File: src/rtl/tm1638_key_reader_if.sv
// TM1638 key reader bus: request/status handshake plus the raw
// STB/CLK/DIO pin signals toward the display controller.
interface tm1638_key_reader_if;
  logic       start;
  logic       dio_in;
  logic       stb;
  logic       clk_kHz;
  logic       dio_out;
  logic       dio_oe;
  logic [7:0] keys;
  logic       keys_valid;
  logic       busy;

  modport master (
    output start, dio_in,
    input  stb, clk_kHz, dio_out, dio_oe,
    input  keys, keys_valid, busy
  );

  modport slave (
    input  start, dio_in,
    output stb, clk_kHz, dio_out, dio_oe,
    output keys, keys_valid, busy
  );
endinterface

File: src/rtl/tm1638_key_reader.sv
// TM1638 key scanner: sends the read-keys command (0x42), reads the
// four scan bytes and publishes the eight S1..S8 key states.
module tm1638_key_reader #(
  parameter int CLK_DIV = 50,
  parameter int T_WAIT  = 200
) (
  input logic             clk,
  input logic             rst,
  tm1638_key_reader_if.slave bus
);

  typedef enum logic [2:0] {
    IDLE, STB_SETUP, CMD, WAIT, READ, STB_END
  } state_t;

  localparam int MAXC = (2*CLK_DIV > T_WAIT) ? 2*CLK_DIV : T_WAIT;
  localparam int CW   = (MAXC > 1) ? $clog2(MAXC) : 1;

  localparam logic [CW-1:0] HALF_M1 = CW'(CLK_DIV - 1);
  localparam logic [CW-1:0] FULL_M1 = CW'(2*CLK_DIV - 1);
  localparam logic [CW-1:0] WAIT_M1 = CW'(T_WAIT - 1);
  localparam logic [7:0]    CMD_BYTE = 8'h42;

  state_t        state_q, state_d;
  logic [CW-1:0] cnt_q;
  logic [4:0]    bit_q;
  logic          cnt_last;
  logic [7:0]    keys_sh;
  logic [7:0]    keys_q;
  logic          valid_q;

  // terminal count of the cycle counter for the current state
  always_comb begin
    cnt_last = 1'b0;
    unique case (state_q)
      STB_SETUP, STB_END: cnt_last = (cnt_q == HALF_M1);
      CMD, READ:          cnt_last = (cnt_q == FULL_M1);
      WAIT:               cnt_last = (cnt_q == WAIT_M1);
      default:            cnt_last = 1'b0;
    endcase
  end

  // state register
  always_ff @(posedge clk or negedge rst) begin
    if (!rst) state_q <= IDLE;
    else      state_q <= state_d;
  end

  // next-state: phases advance on counter/bit terminal counts
  always_comb begin
    state_d = state_q;
    unique case (state_q)
      IDLE:
        if (bus.start) state_d = STB_SETUP;
      STB_SETUP:
        if (cnt_last) state_d = CMD;
      CMD:
        if (cnt_last && bit_q == 5'd7) state_d = WAIT;
      WAIT:
        if (cnt_last) state_d = READ;
      READ:
        if (cnt_last && bit_q == 5'd31) state_d = STB_END;
      STB_END:
        if (cnt_last) state_d = IDLE;
      default:
        state_d = IDLE;
    endcase
  end

  // cycle and bit counters, cleared whenever the phase changes
  always_ff @(posedge clk or negedge rst) begin
    if (!rst) begin
      cnt_q <= '0;
      bit_q <= '0;
    end else if (state_q == IDLE) begin
      cnt_q <= '0;
      bit_q <= '0;
    end else begin
      cnt_q <= cnt_last ? '0 : cnt_q + 1'b1;
      if ((state_q == CMD || state_q == READ) && cnt_last)
        bit_q <= (state_d != state_q) ? 5'd0 : bit_q + 5'd1;
    end
  end

  // capture key bits on the serial-clock rise; publish at end
  always_ff @(posedge clk or negedge rst) begin
    if (!rst) begin
      keys_sh <= '0;
      keys_q  <= '0;
      valid_q <= 1'b0;
    end else begin
      valid_q <= 1'b0;
      if (state_q == IDLE && bus.start)
        keys_sh <= '0;
      if (state_q == READ && cnt_q == HALF_M1) begin
        if (bit_q[2:0] == 3'd0)
          keys_sh[{1'b0, bit_q[4:3]}] <= bus.dio_in;
        else if (bit_q[2:0] == 3'd4)
          keys_sh[{1'b1, bit_q[4:3]}] <= bus.dio_in;
      end
      if (state_q == STB_END && cnt_last) begin
        keys_q  <= keys_sh;
        valid_q <= 1'b1;
      end
    end
  end

  // pin and status outputs decoded from the phase
  always_comb begin
    bus.stb        = 1'b1;
    bus.clk_kHz    = 1'b1;
    bus.dio_out    = 1'b1;
    bus.dio_oe     = 1'b0;
    bus.busy       = (state_q != IDLE);
    bus.keys       = keys_q;
    bus.keys_valid = valid_q;
    unique case (state_q)
      STB_SETUP: begin
        bus.stb     = 1'b0;
        bus.dio_oe  = 1'b1;
        bus.dio_out = 1'b0;
      end
      CMD: begin
        bus.stb     = 1'b0;
        bus.dio_oe  = 1'b1;
        bus.clk_kHz = (cnt_q > HALF_M1);
        bus.dio_out = CMD_BYTE[bit_q[2:0]];
      end
      WAIT, STB_END: begin
        bus.stb = 1'b0;
      end
      READ: begin
        bus.stb     = 1'b0;
        bus.clk_kHz = (cnt_q > HALF_M1);
      end
      default: ;
    endcase
  end

endmodule
File: src/flat_wrapper.sv
// flat-port wrapper written by rule: the top's interface ports become plain ports
module tm1638_key_reader_flat 
#(
  parameter int CLK_DIV = 50,
  parameter int T_WAIT  = 200
)
  (clk, rst, bus_start, bus_dio_in, bus_stb, bus_clk_kHz, bus_dio_out, bus_dio_oe, bus_keys, bus_keys_valid, bus_busy);
  tm1638_key_reader_if bus_i ();
  input logic clk;
  input logic rst;
  input wire logic [$bits(bus_i.start)-1:0] bus_start;
  input wire logic [$bits(bus_i.dio_in)-1:0] bus_dio_in;
  output wire logic [$bits(bus_i.stb)-1:0] bus_stb;
  output wire logic [$bits(bus_i.clk_kHz)-1:0] bus_clk_kHz;
  output wire logic [$bits(bus_i.dio_out)-1:0] bus_dio_out;
  output wire logic [$bits(bus_i.dio_oe)-1:0] bus_dio_oe;
  output wire logic [$bits(bus_i.keys)-1:0] bus_keys;
  output wire logic [$bits(bus_i.keys_valid)-1:0] bus_keys_valid;
  output wire logic [$bits(bus_i.busy)-1:0] bus_busy;
  assign bus_i.start = bus_start;
  assign bus_i.dio_in = bus_dio_in;
  assign bus_stb = bus_i.stb;
  assign bus_clk_kHz = bus_i.clk_kHz;
  assign bus_dio_out = bus_i.dio_out;
  assign bus_dio_oe = bus_i.dio_oe;
  assign bus_keys = bus_i.keys;
  assign bus_keys_valid = bus_i.keys_valid;
  assign bus_busy = bus_i.busy;
  tm1638_key_reader #(.CLK_DIV(CLK_DIV), .T_WAIT(T_WAIT)) u_core (.clk(clk), .rst(rst), .bus(bus_i));
endmodule
File: config.mk
export PLATFORM = ihp-sg13g2
export DESIGN_NAME = tm1638_key_reader_flat
export DESIGN_NICKNAME = d
export VERILOG_FILES = /design/src/rtl/tm1638_key_reader_if.sv /design/src/rtl/tm1638_key_reader.sv /design/src/flat_wrapper.sv
export SDC_FILE = /design/constraint.sdc
export NUM_CORES = 1
export LEC_CHECK = 0
export ABC_AREA = 1
export BUFFER_PORTS_ARGS = -buffer_cell sg13g2_buf_4
export CAP_MARGIN = 40
export CORE_UTILIZATION = 35
export DETAILED_ROUTE_END_ITERATION = 10
export PLACE_DENSITY = 0.62
export SYNTH_ARGS = -nofsm -noshare
export SYNTH_HDL_FRONTEND = slang
export SYNTH_SLANG_ARGS = --single-unit
File: constraint.sdc
create_clock -name clk -period 1.1 [get_ports clk]
set_input_delay 0.165 -clock clk [delete_from_list [all_inputs] [get_ports clk]]
set_output_delay 0.165 -clock clk [all_outputs]
set_load 0.1 [all_outputs]
## Yosys cells after proc, flatten, opt, wreduce, memory -nomap -nowiden

Memories as Yosys holds them, arrays and structs flattened.
Cells that the tools add are included.

| word-level totals | value |
|---|---|
| logic and storage cells | 73 |
| register bits | 33 |
| memory bits (read-only) | 8 |
| memories | 1 |
| input port bits | 4 |

| cells by class | value |
|---|---|
| $add $sub $neg | 2 |
| equal/unequal tests | 12 |
| reduce and logical (&&, ||, !) cells | 17 |
| $lt $le $gt $ge | 6 |
| mux-type cells | 29 |

Memories:

| memory | words | width | read ports | clocked after memory_dff | wr ports | RTL line | RTL |
|---|---|---|---|---|---|---|---|
| (no name shown) | 8 | 1 | 1 | 0 | 0 | tm1638_key_reader.sv:127 | `bus.dio_out = CMD_BYTE[bit_q[2:0]];` |

Operators by type and width:

| kind | number |
|---|---|
| $mux 8 | 6 |
| $mux 3 | 6 |
| $pmux 3 s6 | 1 |
| $bwmux 8 | 2 |
| $mux 5 | 3 |
| $eq 3x3->1 const B | 3 |
| $add 8x1->8 const B | 1 |
| $eq 8x6->1 const B | 1 |
| $eq 8x7->1 const B | 1 |
| $eq 8x8->1 const B | 1 |
| $gt 8x6->1 const B | 1 |
| $logic_and 1x1->1 | 8 |
| $lt 3x4->1 const B | 2 |
| $mux 1 | 7 |
| $eq 3x2->1 const B | 2 |
| $logic_not 3->1 | 2 |
| $reduce_or 2->1 | 3 |
| $add 5x1->5 const B | 1 |
| $eq 5x3->1 const B | 1 |
| $eq 5x5->1 const B | 1 |
| $reduce_or 5->1 | 1 |
| $demux 1 s2 | 2 |
| $lt 2x4->1 const B | 1 |
| $eq 3x1->1 const B | 1 |
| 8 further kinds | 8 |

## Depth between registers and ports, before layout

Gate-level depths: netlist of run 1.

| logic depth | value |
|---|---|
| word-level depth | 10 |
| depth in mapped cells | 14 |
| mapped depth without buffers | 14 |

## Worst setup path after synthesis of run 1

No wires, ideal clock.

| path | value |
|---|---|
| kind | register -> output |
| from | reg u_core.state_q[1] |
| to | out bus_dio_out |
| data required time | 0.935 ns |
| slack | -1.059 ns |
| stages on the path, launching flop included | 5 |
| arrival | 1.994 ns |
| path through | dfrbpq_1 inv_1 nand2_1 o21ai_1 nand2_1 |

| between the ends | value |
|---|---|
| word-level cells in the longest chain between the ends | 2 |
| elaborated cells on any way between the ends | 3 |
| classes of those cells | 2 x eq/ne; 1 x mux |

RTL lines:

| element | RTL line | RTL |
|---|---|---|
| from (decl) | tm1638_key_reader.sv:24 | `state_t state_q, state_d;` |
| from (signal assigned) | tm1638_key_reader.sv:46 | `else state_q <= state_d;` |
| $eq 3x2->1 / $eq 3x1->1 (equally long branches) | tm1638_key_reader.sv:117 | `unique case (state_q)` |
| $pmux 1 s2 (*) | tm1638_key_reader.sv:117 |  |
| to (decl) | flat_wrapper.sv:15 | `output wire logic [$bits(bus_i.dio_out)-1:0] bus_dio_out;` |

Mark *: on every way between the ends. The rest lies on a longest branch, timed or not.

## Final worst setup path of run 1

| path | value |
|---|---|
| from | reg u_core.cnt_q[2] |
| to | reg u_core.bit_q[2] |

| between the ends | value |
|---|---|
| word-level cells in the longest chain between the ends | 9 |
| elaborated cells on any way between the ends | 18 |
| classes of those cells | 4 x eq/ne; 10 x mux; 4 x reduce/logical |

RTL lines:

| element | RTL line | RTL |
|---|---|---|
| from (decl) | tm1638_key_reader.sv:25 | `logic [CW-1:0] cnt_q;` |
| from (signal assigned) | tm1638_key_reader.sv:79 | `cnt_q <= cnt_last ? '0 : cnt_q + 1'b1;` |
| $eq 8x8->1 (tied with other cells) | tm1638_key_reader.sv:38 | `WAIT: cnt_last = (cnt_q == WAIT_M1);` |
| $pmux 1 s3 (*) | tm1638_key_reader.sv:35 | `unique case (state_q)` |
| $logic_and 1x1->1, on equally long branches | tm1638_key_reader.sv:62, tm1638_key_reader.sv:58 |  |
| $mux 3, on equally long branches | tm1638_key_reader.sv:62, tm1638_key_reader.sv:58 |  |
| $pmux 3 s6 | tm1638_key_reader.sv:52 | `unique case (state_q)` |
| $ne 3x3->1 | tm1638_key_reader.sv:81 | `bit_q <= (state_d != state_q) ? 5'd0 : bit_q + 5'd1;` |
| $mux 5 | tm1638_key_reader.sv:81 |  |
| $mux 5 | tm1638_key_reader.sv:80 | `if ((state_q == CMD \|\| state_q == READ) && cnt_last)` |
| $mux 5 | tm1638_key_reader.sv:75 | `end else if (state_q == IDLE) begin` |
| to (signal assigned) | tm1638_key_reader.sv:81 |  |
| to (decl) | tm1638_key_reader.sv:26 | `logic [4:0] bit_q;` |

Mark *: on every way between the ends. The rest lies on a longest branch, timed or not. The select of a mux whose other input is x is not followed.
A chain may end at the register's enable or synchronous reset.

==> impl_metrics.env, run 1 <==
export IMPL_violations="setup timing"
export IMPL_syn_avg_cell_area_sq_um=15.1
export IMPL_drv_fanout=0
export IMPL_ys_top_cells_by_count="34 x nand2_1, 34 x nor2_1, 33 x dfrbpq_1, 24 x inv_1, 15 x nor3_1"
export IMPL_hold_path_class="input pin to flop"
export IMPL_grt_max_degree=9
export IMPL_whs_ns=0.127
export IMPL_vdd_drop_max_v=0.00579
export IMPL_cts_buffer_depth=2
export IMPL_ios=18
export IMPL_fin_crit_ns=1.31
export IMPL_clk_latency_ns=0.22
export IMPL_ys_flop_type="dfrbpq_1"
export IMPL_num_antenna_cells=0
export IMPL_finClkSkew_ns=0.0115
export IMPL_final_util=0.532
export IMPL_yosysWarnings=1
export IMPL_port_buffers=17
export IMPL_synth_nets=210
export IMPL_tightest_slew_ns=0.236
export IMPL_vias=1659
export IMPL_cts_sinks=33
export IMPL_start_util=0.366
export IMPL_track_usage=0.0549
export IMPL_cts_tree="done"
export IMPL_cp_required_ns=1.19
export IMPL_grt_pass1_wl_mm=9.86
export IMPL_p_leak_nw=279
export IMPL_first_pass_iters=4
export IMPL_drtIter0Drc=108
export IMPL_end_kind="flop"
export IMPL_layout_drive_gt1_share=0.323
export IMPL_routedWlPerCell_um=19.1
export IMPL_setup_viol=37
export IMPL_status="finished, violations left"
export IMPL_fin_crit_sh=1.20
export IMPL_slew_headroom=0.906
export IMPL_routed_wl_mm=6.15
export IMPL_taps=0
export IMPL_yosysTopAreaCell="dfrbpq_1"
export IMPL_fmax_ghz=0.761
export IMPL_die_y_um=129
export IMPL_antenna_found_initial=0
export IMPL_synth_distinct_cells=21
export IMPL_report_final_slew_viol_count=0
export IMPL_die_area_sq_um=16700
export IMPL_setup_tns_ns=-5.16
export IMPL_syn_instance_count=206
export IMPL_yosysSeqAreaShare=0.521
export IMPL_path_max_fanout=4
export IMPL_startpoint_type="flop"
export IMPL_ys_ff_latch=33
export IMPL_via_per_inst=5.15
export IMPL_worst_ep_arrival_time_ns=1.40
export IMPL_cap_violations=0
export IMPL_dp_hpwl_mm=4.29
export IMPL_numCtsBuffers=9
export IMPL_die_x_um=129
export IMPL_finalHoldViolCount=0
export IMPL_htree_levels=3
export IMPL_synth_top_cell_area_share=0.521
export IMPL_grt_overflow=0
export IMPL_core_area_sq_um=8490
export IMPL_setup_ws_ns=-0.215
export IMPL_rows=24
export IMPL_drc=0
export IMPL_post_dp_cell_area_sq_um=3840
export IMPL_holdBufCountCts=0
export IMPL_path_class="flop to flop"
export IMPL_rsz0062_at_grt="true"
export IMPL_nets=321
export IMPL_syn_area_sq_um=3100
export IMPL_finalInstanceArea_sq_um=4520
export IMPL_syn_to_final_growth_pct=45.6
export IMPL_fillCellCount=482
export IMPL_powerDensity_nw_per_um2=499
export IMPL_clkTransAtPathRegs_ns=0.04
export IMPL_cts_root_buf="buf_4"
export IMPL_place_congestion=0.444
export IMPL_ant_nets=0
export IMPL_grt_pass1_vias=1692
export IMPL_synth_area_leaders="dfrbpq_1 52%, nand2_1 7.9%, nor2_1 7.9%"
critical path: stages, from the launching register on:
cell	delay, ns
dfrbpq_2	0.20
inv_2	0.03
nand3b_1	0.12
nor3_2	0.15
nand2b_1	0.11
inv_2	0.06
nor2_2	0.05
buf_8	0.08
nand2_2	0.03
nand2_2	0.09
nor2_1	0.13
nor2_1	0.06
nor3_1	0.08
cell usage in the layout (no fill, tap or decap), drive strengths merged, types with 2 or more instances in the layout:
cell type and count:
buf 111, nand2 40, nor2 39, inv 34, dfrbpq 33, nor3 17, nand3 14, mux2 8
o21ai 7, a21oi 7, nor2b 4, nand2b 2, a22oi 2, xnor2 2
final timing paths:
| kind | start | endpoint | slack [ns] | cells past startpoint |
|---|---|---|---|---|
| min | bus_dio_in | u_core.keys_sh[2] | 0.13 | 3 |
| min in group asynchronous | rst | u_core.keys_sh[6] | 0.15 | 1 |
| min reg2reg | u_core.keys_sh[3] | u_core.keys_sh[3] | 0.30 | 2 |
| max in group asynchronous | rst | u_core.bus.keys[0] | 0.65 | 2 |
| max reg2reg | u_core.cnt_q[2] | u_core.bit_q[2] | -0.21 | 12 |
| max | u_core.cnt_q[2] | u_core.bit_q[2] | -0.21 | 12 |
report_power, final:
| part | internal [mW] | total (mW) | switching (mW) |
|---|---|---|---|
| sequential | 1.60 | 1.61 | 0.00239 |
| combinational | 0.0109 | 0.0321 | 0.0212 |
| clock | 0.319 | 0.620 | 0.302 |
layer usage:
metal / track usage / routed length (um) / vias up / share of wire
Metal4: 0 / 241 / 0 / 0.039
Metal2: 0.150 / 3510 / 706 / 0.57
Metal3: 0.0781 / 2400 / 37 / 0.39
Metal5: 0 / 0 / - / 0
Metal1: - / - / 916 / -
area by class of cell:
class | count | area [sq um] | share of cell area
clock inverters | 7 | 38.1 | 0.00843
repair buffers | 102 | 1080 | 0.239
multi-input cells | 144 | 1470 | 0.325
clock buffers | 9 | 131 | 0.0289
flip-flops and latches | 33 | 1630 | 0.360
inverters | 27 | 176 | 0.0389
flip-flops by register name, indices dropped and copies added, names as in the netlist:
signal                 count
u_core.bit_q               5
u_core.bus.keys            8
u_core.bus.keys_valid      1
u_core.cnt_q               8
u_core.keys_sh             8
u_core.state_q             3
kinds of logic (layout without fill, tap and decap cells):
kind of cell / count (synthesis) / after routing / share of synthesized area
and+or+nand+nor: 117 / 117 / 0.314
buffers and inverters: 29 / 145 / 0.0561
muxes: 8 / 8 / 0.0468
DFF: 33 / 33 / 0.521
AOI/OAI and AO/OA: 16 / 16 / 0.0479
xor gates and xnor gates: 3 / 3 / 0.0140
timing repair:
action	CTS	global route
gates resized for setup	43	22
setup buffers	18	11
pin swaps	16	13
endpoints found under the setup margin	37	37
per-stage QoR:
stage | power [mW] | worst slack (ns) | std cells
after global routing | 2.35 | -0.320 | 322
after CTS | 2.28 | -0.196 | 317
after floorplan | 1.63 | -0.780 | 206
final | 2.26 | -0.215 | 322
after detailed placement | 1.66 | -0.229 | 285
after global placement | 1.66 | -0.212 | 285
Power figures use the tool's default switching activity.
==> inputs of run 2 (changes only) <==
--- a/config.mk
+++ b/config.mk
@@ -8,6 +8,7 @@
 export ABC_AREA = 1
 export BUFFER_PORTS_ARGS = -buffer_cell sg13g2_buf_4
 export CAP_MARGIN = 40
+export CORE_ASPECT_RATIO = 1.75
 export CORE_UTILIZATION = 35
 export DETAILED_ROUTE_END_ITERATION = 10
 export PLACE_DENSITY = 0.62
==> constraint.sdc (replaced) <==
create_clock -name clk -period 1.18 [get_ports clk]
set_input_delay 0.177 -clock clk [delete_from_list [all_inputs] [get_ports clk]]
set_output_delay 0.177 -clock clk [all_outputs]
set_load 0.1 [all_outputs]
==> impl_metrics.env, run 2 (same netlist as run 1, synthesis figures left out) <==
export IMPL_setup_ws_ns=-0.0899
export IMPL_slew_headroom=0.910
export IMPL_dp_cells=275
export IMPL_die_y_um=160
export IMPL_finClkSkew_ns=0.00665
export IMPL_fillCellCount=507
export IMPL_dpl_worst_slack_ns=-0.0879
export IMPL_path_max_fanout=4
export IMPL_taps=0
export IMPL_grt_max_degree=9
export IMPL_register_area_sq_um=1630
export IMPL_clkTransAtPathRegs_ns=0.04
export IMPL_violations="setup timing"
export IMPL_report_final_slew_viol_count=0
export IMPL_rsz0062_at_grt="true"
export IMPL_path_class="flop to flop"
export IMPL_cts_sinks=33
export IMPL_cts_root_buf="buf_4"
export IMPL_end_kind="flop"
export IMPL_fin_crit_ns=1.27
export IMPL_worst_ep_arrival_time_ns=1.37
export IMPL_multiInputGateArea_sq_um=1460
export IMPL_grt_overflow=0
export IMPL_cpMostUsedCell="nor3_2"
export IMPL_startpoint="u_core.cnt_q[2]"
export IMPL_p_leak_nw=288
export IMPL_worst_r2r_startpoint="u_core.cnt_q[2]"
export IMPL_die_x_um=106
export IMPL_dp_hpwl_mm=4.52
export IMPL_vias=1654
export IMPL_setup_viol=23
export IMPL_layout_drive_gt1_share=0.315
export IMPL_ios=18
export IMPL_fin_crit_sh=1.08
export IMPL_syn_to_final_growth_pct=38.6
export IMPL_htree_levels=3
export IMPL_die_area_sq_um=16900
export IMPL_num_antenna_cells=0
export IMPL_cts_buffer_depth=2
export IMPL_core_area_sq_um=8530
export IMPL_final_cells=311
export IMPL_cp_required_ns=1.28
export IMPL_port_buffers=17
export IMPL_first_pass_iters=4
export IMPL_cts_tree="done"
export IMPL_antenna_found_initial=0
export IMPL_ant_nets=0
export IMPL_drv_fanout=0
export IMPL_nets=310
export IMPL_track_usage=0.0529
export IMPL_rows=32
export IMPL_final_util=0.504
export IMPL_vdd_drop_max_v=0.00654
export IMPL_status="finished, violations left"
export IMPL_drc=0
export IMPL_hold_path_class="input pin to flop"
export IMPL_holdBufCountCts=0
export IMPL_finalHoldViolCount=0
export IMPL_via_per_inst=5.32
export IMPL_routed_wl_mm=6.11
export IMPL_grt_pass1_wl_mm=9.59
export IMPL_r2r_slack_ns=-0.09
export IMPL_grt_pass1_vias=1556
export IMPL_drtIter0Drc=94
export IMPL_cp_slowest_cell="dfrbpq_2"
export IMPL_clk_latency_ns=0.23
export IMPL_powerDensity_nw_per_um2=489
export IMPL_min_from="bus_dio_in"
export IMPL_final_cell_mix="61 x buf_1, 28 x dfrbpq_1, 25 x nand2_1, 25 x nor2_1"
export IMPL_cap_violations=0
export IMPL_crit_chain="inv_2 > nand3b_1 > nor3_2 > buf_1 > nand2_2 > nor3_2 > nand2_2 > buf_4 > nor3_2 > nand2_1 > o21ai_1"
export IMPL_final_common_cell="buf_1"
export IMPL_slowest_delay_ns=0.21
export IMPL_place_congestion=0.466
export IMPL_start_util=0.364
export IMPL_setup_tns_ns=-0.894
export IMPL_startpoint_type="flop"
export IMPL_tightest_slew_ns=0.226
export IMPL_routedWlPerCell_um=19.7
export IMPL_fmax_ghz=0.787
export IMPL_whs_ns=0.127
export IMPL_numCtsBuffers=9
run 2: changes by cell type in the layout (fill, tap and decap cells not counted), moves of 2 or more:
cell,previous run,this run
nand2_2,17,15
buf_4,21,24
buf_1,67,61
nand2_1,23,25
buf_8,12,5
run 2: stage by stage:
step / total power, mW / area, sq um
floorplan: 1.52 / 3130
global placement: 1.54 / 3770
detailed placement: 1.54 / 3770
CTS: 2.12 / 4140
global route: 2.18 / 4300
finish: 2.11 / 4300
run 2: area by class of cell:
cell class | instances | area share
Multi-Input combinational cell | 144 | 0.340
Sequential cell | 33 | 0.378
Clock buffer | 9 | 0.0304
Inverter | 27 | 0.0409
Clock inverter | 7 | 0.00885
Timing Repair Buffer | 91 | 0.202
run 2: what timing repair did:
item,4_1_cts,5_1_grt
gates cloned,0,0
pin swaps,13,14
gates resized for setup,32,14
setup buffers,7,15
setup endpoints to repair,23,33
run 2: routing by layer:
metal	vias up	routed length, um	GRT usage
Metal1	896	-	-
Metal2	715	3860	0.153
Metal3	43	2010	0.0671
Metal4	0	244	0
Metal5	-	0	0
run 2: final timing paths:
path                                     endpoint  depth (start not counted)
worst max-delay path            u_core.keys_sh[2]                         11
worst min-delay path            u_core.keys_sh[5]                          3
worst max register to register  u_core.keys_sh[2]                         11
worst min register to register  u_core.keys_sh[0]                          2
max in group asynchronous         u_core.cnt_q[1]                          3
min in group asynchronous       u_core.keys_sh[5]                          1
run 2: critical path, delay by kind of cell (launching register included):
kind,cells,cell delay [ns]
DFF,1,0.21
AOI/OAI and AO/OA,1,0.04
and+or+nand+nor,7,0.65
buffers and inverters,3,0.24
run 2: where the power goes:
group	internal, mW	switching, mW
Combinational	0.00999	0.0191
Sequential	1.50	0.00210
Clock	0.297	0.281
Total	1.80	0.303
==> inputs of run 3 (changes only) <==
--- a/config.mk
+++ b/config.mk
@@ -9,9 +9,11 @@
 export BUFFER_PORTS_ARGS = -buffer_cell sg13g2_buf_4
 export CAP_MARGIN = 40
 export CORE_ASPECT_RATIO = 1.75
-export CORE_UTILIZATION = 35
+export CORE_UTILIZATION = 45
 export DETAILED_ROUTE_END_ITERATION = 10
-export PLACE_DENSITY = 0.62
+export GPL_TIMING_DRIVEN = 1
+export PLACE_DENSITY = 0.75
+export SLEW_MARGIN = 15
 export SYNTH_ARGS = -nofsm -noshare
 export SYNTH_HDL_FRONTEND = slang
 export SYNTH_SLANG_ARGS = --single-unit
==> impl_metrics.env, run 3 (same netlist as run 1, synthesis figures left out) <==
export IMPL_final_common_cell="buf_1"
export IMPL_dp_hpwl_mm=4.21
export IMPL_grt_pass1_vias=1510
export IMPL_violations="setup timing"
export IMPL_end_kind="flop"
export IMPL_start_util=0.470
export IMPL_reg2regPathDepth=11
export IMPL_cts_root_buf="buf_4"
export IMPL_vias=1597
export IMPL_p_sw_frac=0.142
export IMPL_p_leak_nw=178
export IMPL_path_class="flop to flop"
export IMPL_min_from="bus_dio_in"
export IMPL_grt_max_degree=9
export IMPL_die_y_um=145
export IMPL_fin_crit_sh=1.08
export IMPL_cap_violations=0
export IMPL_whs_ns=0.133
export IMPL_grt_pass1_wl_mm=9.20
export IMPL_routed_wl_mm=5.79
export IMPL_ios=18
export IMPL_core_area_sq_um=6600
export IMPL_metal3_length_mm=1.98
export IMPL_finClkSkew_ns=0.00491
export IMPL_fin_crit_ns=1.27
export IMPL_first_pass_iters=4
export IMPL_clk_latency_ns=0.22
export IMPL_startpoint_type="flop"
export IMPL_grt_overflow=0
export IMPL_worst_ep_arrival_time_ns=1.38
export IMPL_die_area_sq_um=14200
export IMPL_p_sw_uw=297
export IMPL_taps=0
export IMPL_setup_ws_ns=-0.0893
export IMPL_pwr_share_comb=0.014
export IMPL_holdBufCountCts=0
export IMPL_worst_r2r_startpoint="u_core.state_q[0]"
export IMPL_place_congestion=0.456
export IMPL_hold_path_class="input pin to flop"
export IMPL_htree_levels=3
export IMPL_slew_headroom=0.910
export IMPL_tightest_slew_ns=0.226
export IMPL_numCtsBuffers=9
export IMPL_nets=298
export IMPL_wl_metal4_um=223
export IMPL_holdPathStages=3
export IMPL_antenna_found_initial=0
export IMPL_status="finished, violations left"
export IMPL_die_x_um=97.8
export IMPL_setup_viol=19
export IMPL_port_buffers=17
export IMPL_syn_to_final_growth_pct=34.5
export IMPL_final_util=0.632
export IMPL_cts_tree="done"
export IMPL_powerDensity_nw_per_um2=502
export IMPL_num_antenna_cells=0
export IMPL_cts_buffer_depth=2
export IMPL_rsz0062_at_grt="true"
export IMPL_vdd_drop_max_v=0.00504
export IMPL_drc=0
export IMPL_path_max_fanout=8
export IMPL_p_seq_frac=0.713
export IMPL_cts_sinks=33
export IMPL_via_per_inst=5.34
export IMPL_fmax_ghz=0.788
export IMPL_clkTransAtPathRegs_ns=0.04
export IMPL_layout_drive_gt1_share=0.311
export IMPL_ant_nets=0
export IMPL_track_usage=0.0613
export IMPL_pwr_share_clk=0.273
export IMPL_cell_internal_pwr_mw=1.80
export IMPL_wl_metal2_mm=3.59
export IMPL_drtIter0Drc=108
export IMPL_rows=28
export IMPL_final_cell_mix="48 x buf_1, 28 x dfrbpq_1, 27 x nor2_1"
export IMPL_drv_fanout=0
export IMPL_routedWlPerCell_um=19.4
export IMPL_report_final_slew_viol_count=0
export IMPL_dpl_worst_slack_ns=-0.0411
export IMPL_startpoint="u_core.state_q[0]"
export IMPL_cp_required_ns=1.29
export IMPL_finalHoldViolCount=0
-- run 3: what timing repair did --
| item | in CTS | in global routing |
|---|---|---|
| endpoints found under the hold margin | 0 | 0 |
| pin swaps | 13 | 8 |
| setup endpoints to repair | 21 | 34 |
| gates resized for setup | 22 | 22 |
| setup buffers | 21 | 6 |
-- run 3: layer usage --
layer   vias up  GRT usage  part of all wire
Metal3       35     0.0734              0.34
Metal5        -          0                 0
Metal2      692      0.184              0.62
Metal4        0          0             0.039
Metal1      870          -                 -
-- run 3: path summary, 6_finish.rpt --
kind	slack (ns)	to
worst max-delay path	-0.09	u_core.bus.keys[5]
worst min-delay path	0.13	u_core.keys_sh[1]
worst max register to register	-0.09	u_core.bus.keys[5]
worst min register to register	0.30	u_core.cnt_q[0]
max in group asynchronous	0.70	u_core.bus.keys[6]
min in group asynchronous	0.18	u_core.bit_q[0]
-- run 3: power groups by stage --
stage | registers [mW] | logic, mW | clock network, mW
finish | 1.50 | 0.0295 | 0.572
detailed placement | 1.51 | 0.0295 | 0
CTS | 1.50 | 0.0295 | 0.584
floorplan | 1.51 | 0.00435 | 0
global placement | 1.51 | 0.0292 | 0
global route | 1.50 | 0.0326 | 0.637
-- run 3: critical path, stage by stage, from the launching register on --
cell,delay (ns)
dfrbpq_2,0.20
buf_2,0.09
nor2_2,0.06
nand2_2,0.09
nand3_1,0.08
nand2_2,0.06
nor2_2,0.08
nor2_2,0.07
buf_4,0.08
nor2_2,0.06
buf_8,0.10
mux2_1,0.16
-- run 3: area by class of cell --
| cell class | instances | area [sq um] |
|---|---|---|
| clock inverters | 7 | 38.1 |
| clock buffers | 9 | 131 |
| flip-flops and latches | 33 | 1630 |
| repair buffers | 79 | 778 |
| fillers | 348 | 2430 |
| multi-input cells | 144 | 1420 |
| inverters | 27 | 180 |
-- run 3: per-stage QoR --
stage                     cells  power [mW]  TNS [ns]  instance area (sq um)
after global placement      256        1.54    -0.120                   3630
after detailed placement    256        1.54    -0.156                   3630
final                       299        2.10     -1.05                   4180
after floorplan             206        1.52    -0.900                   3130
after global routing        299        2.17     -3.71                   4180
after CTS                   293        2.11    -0.126                   4040
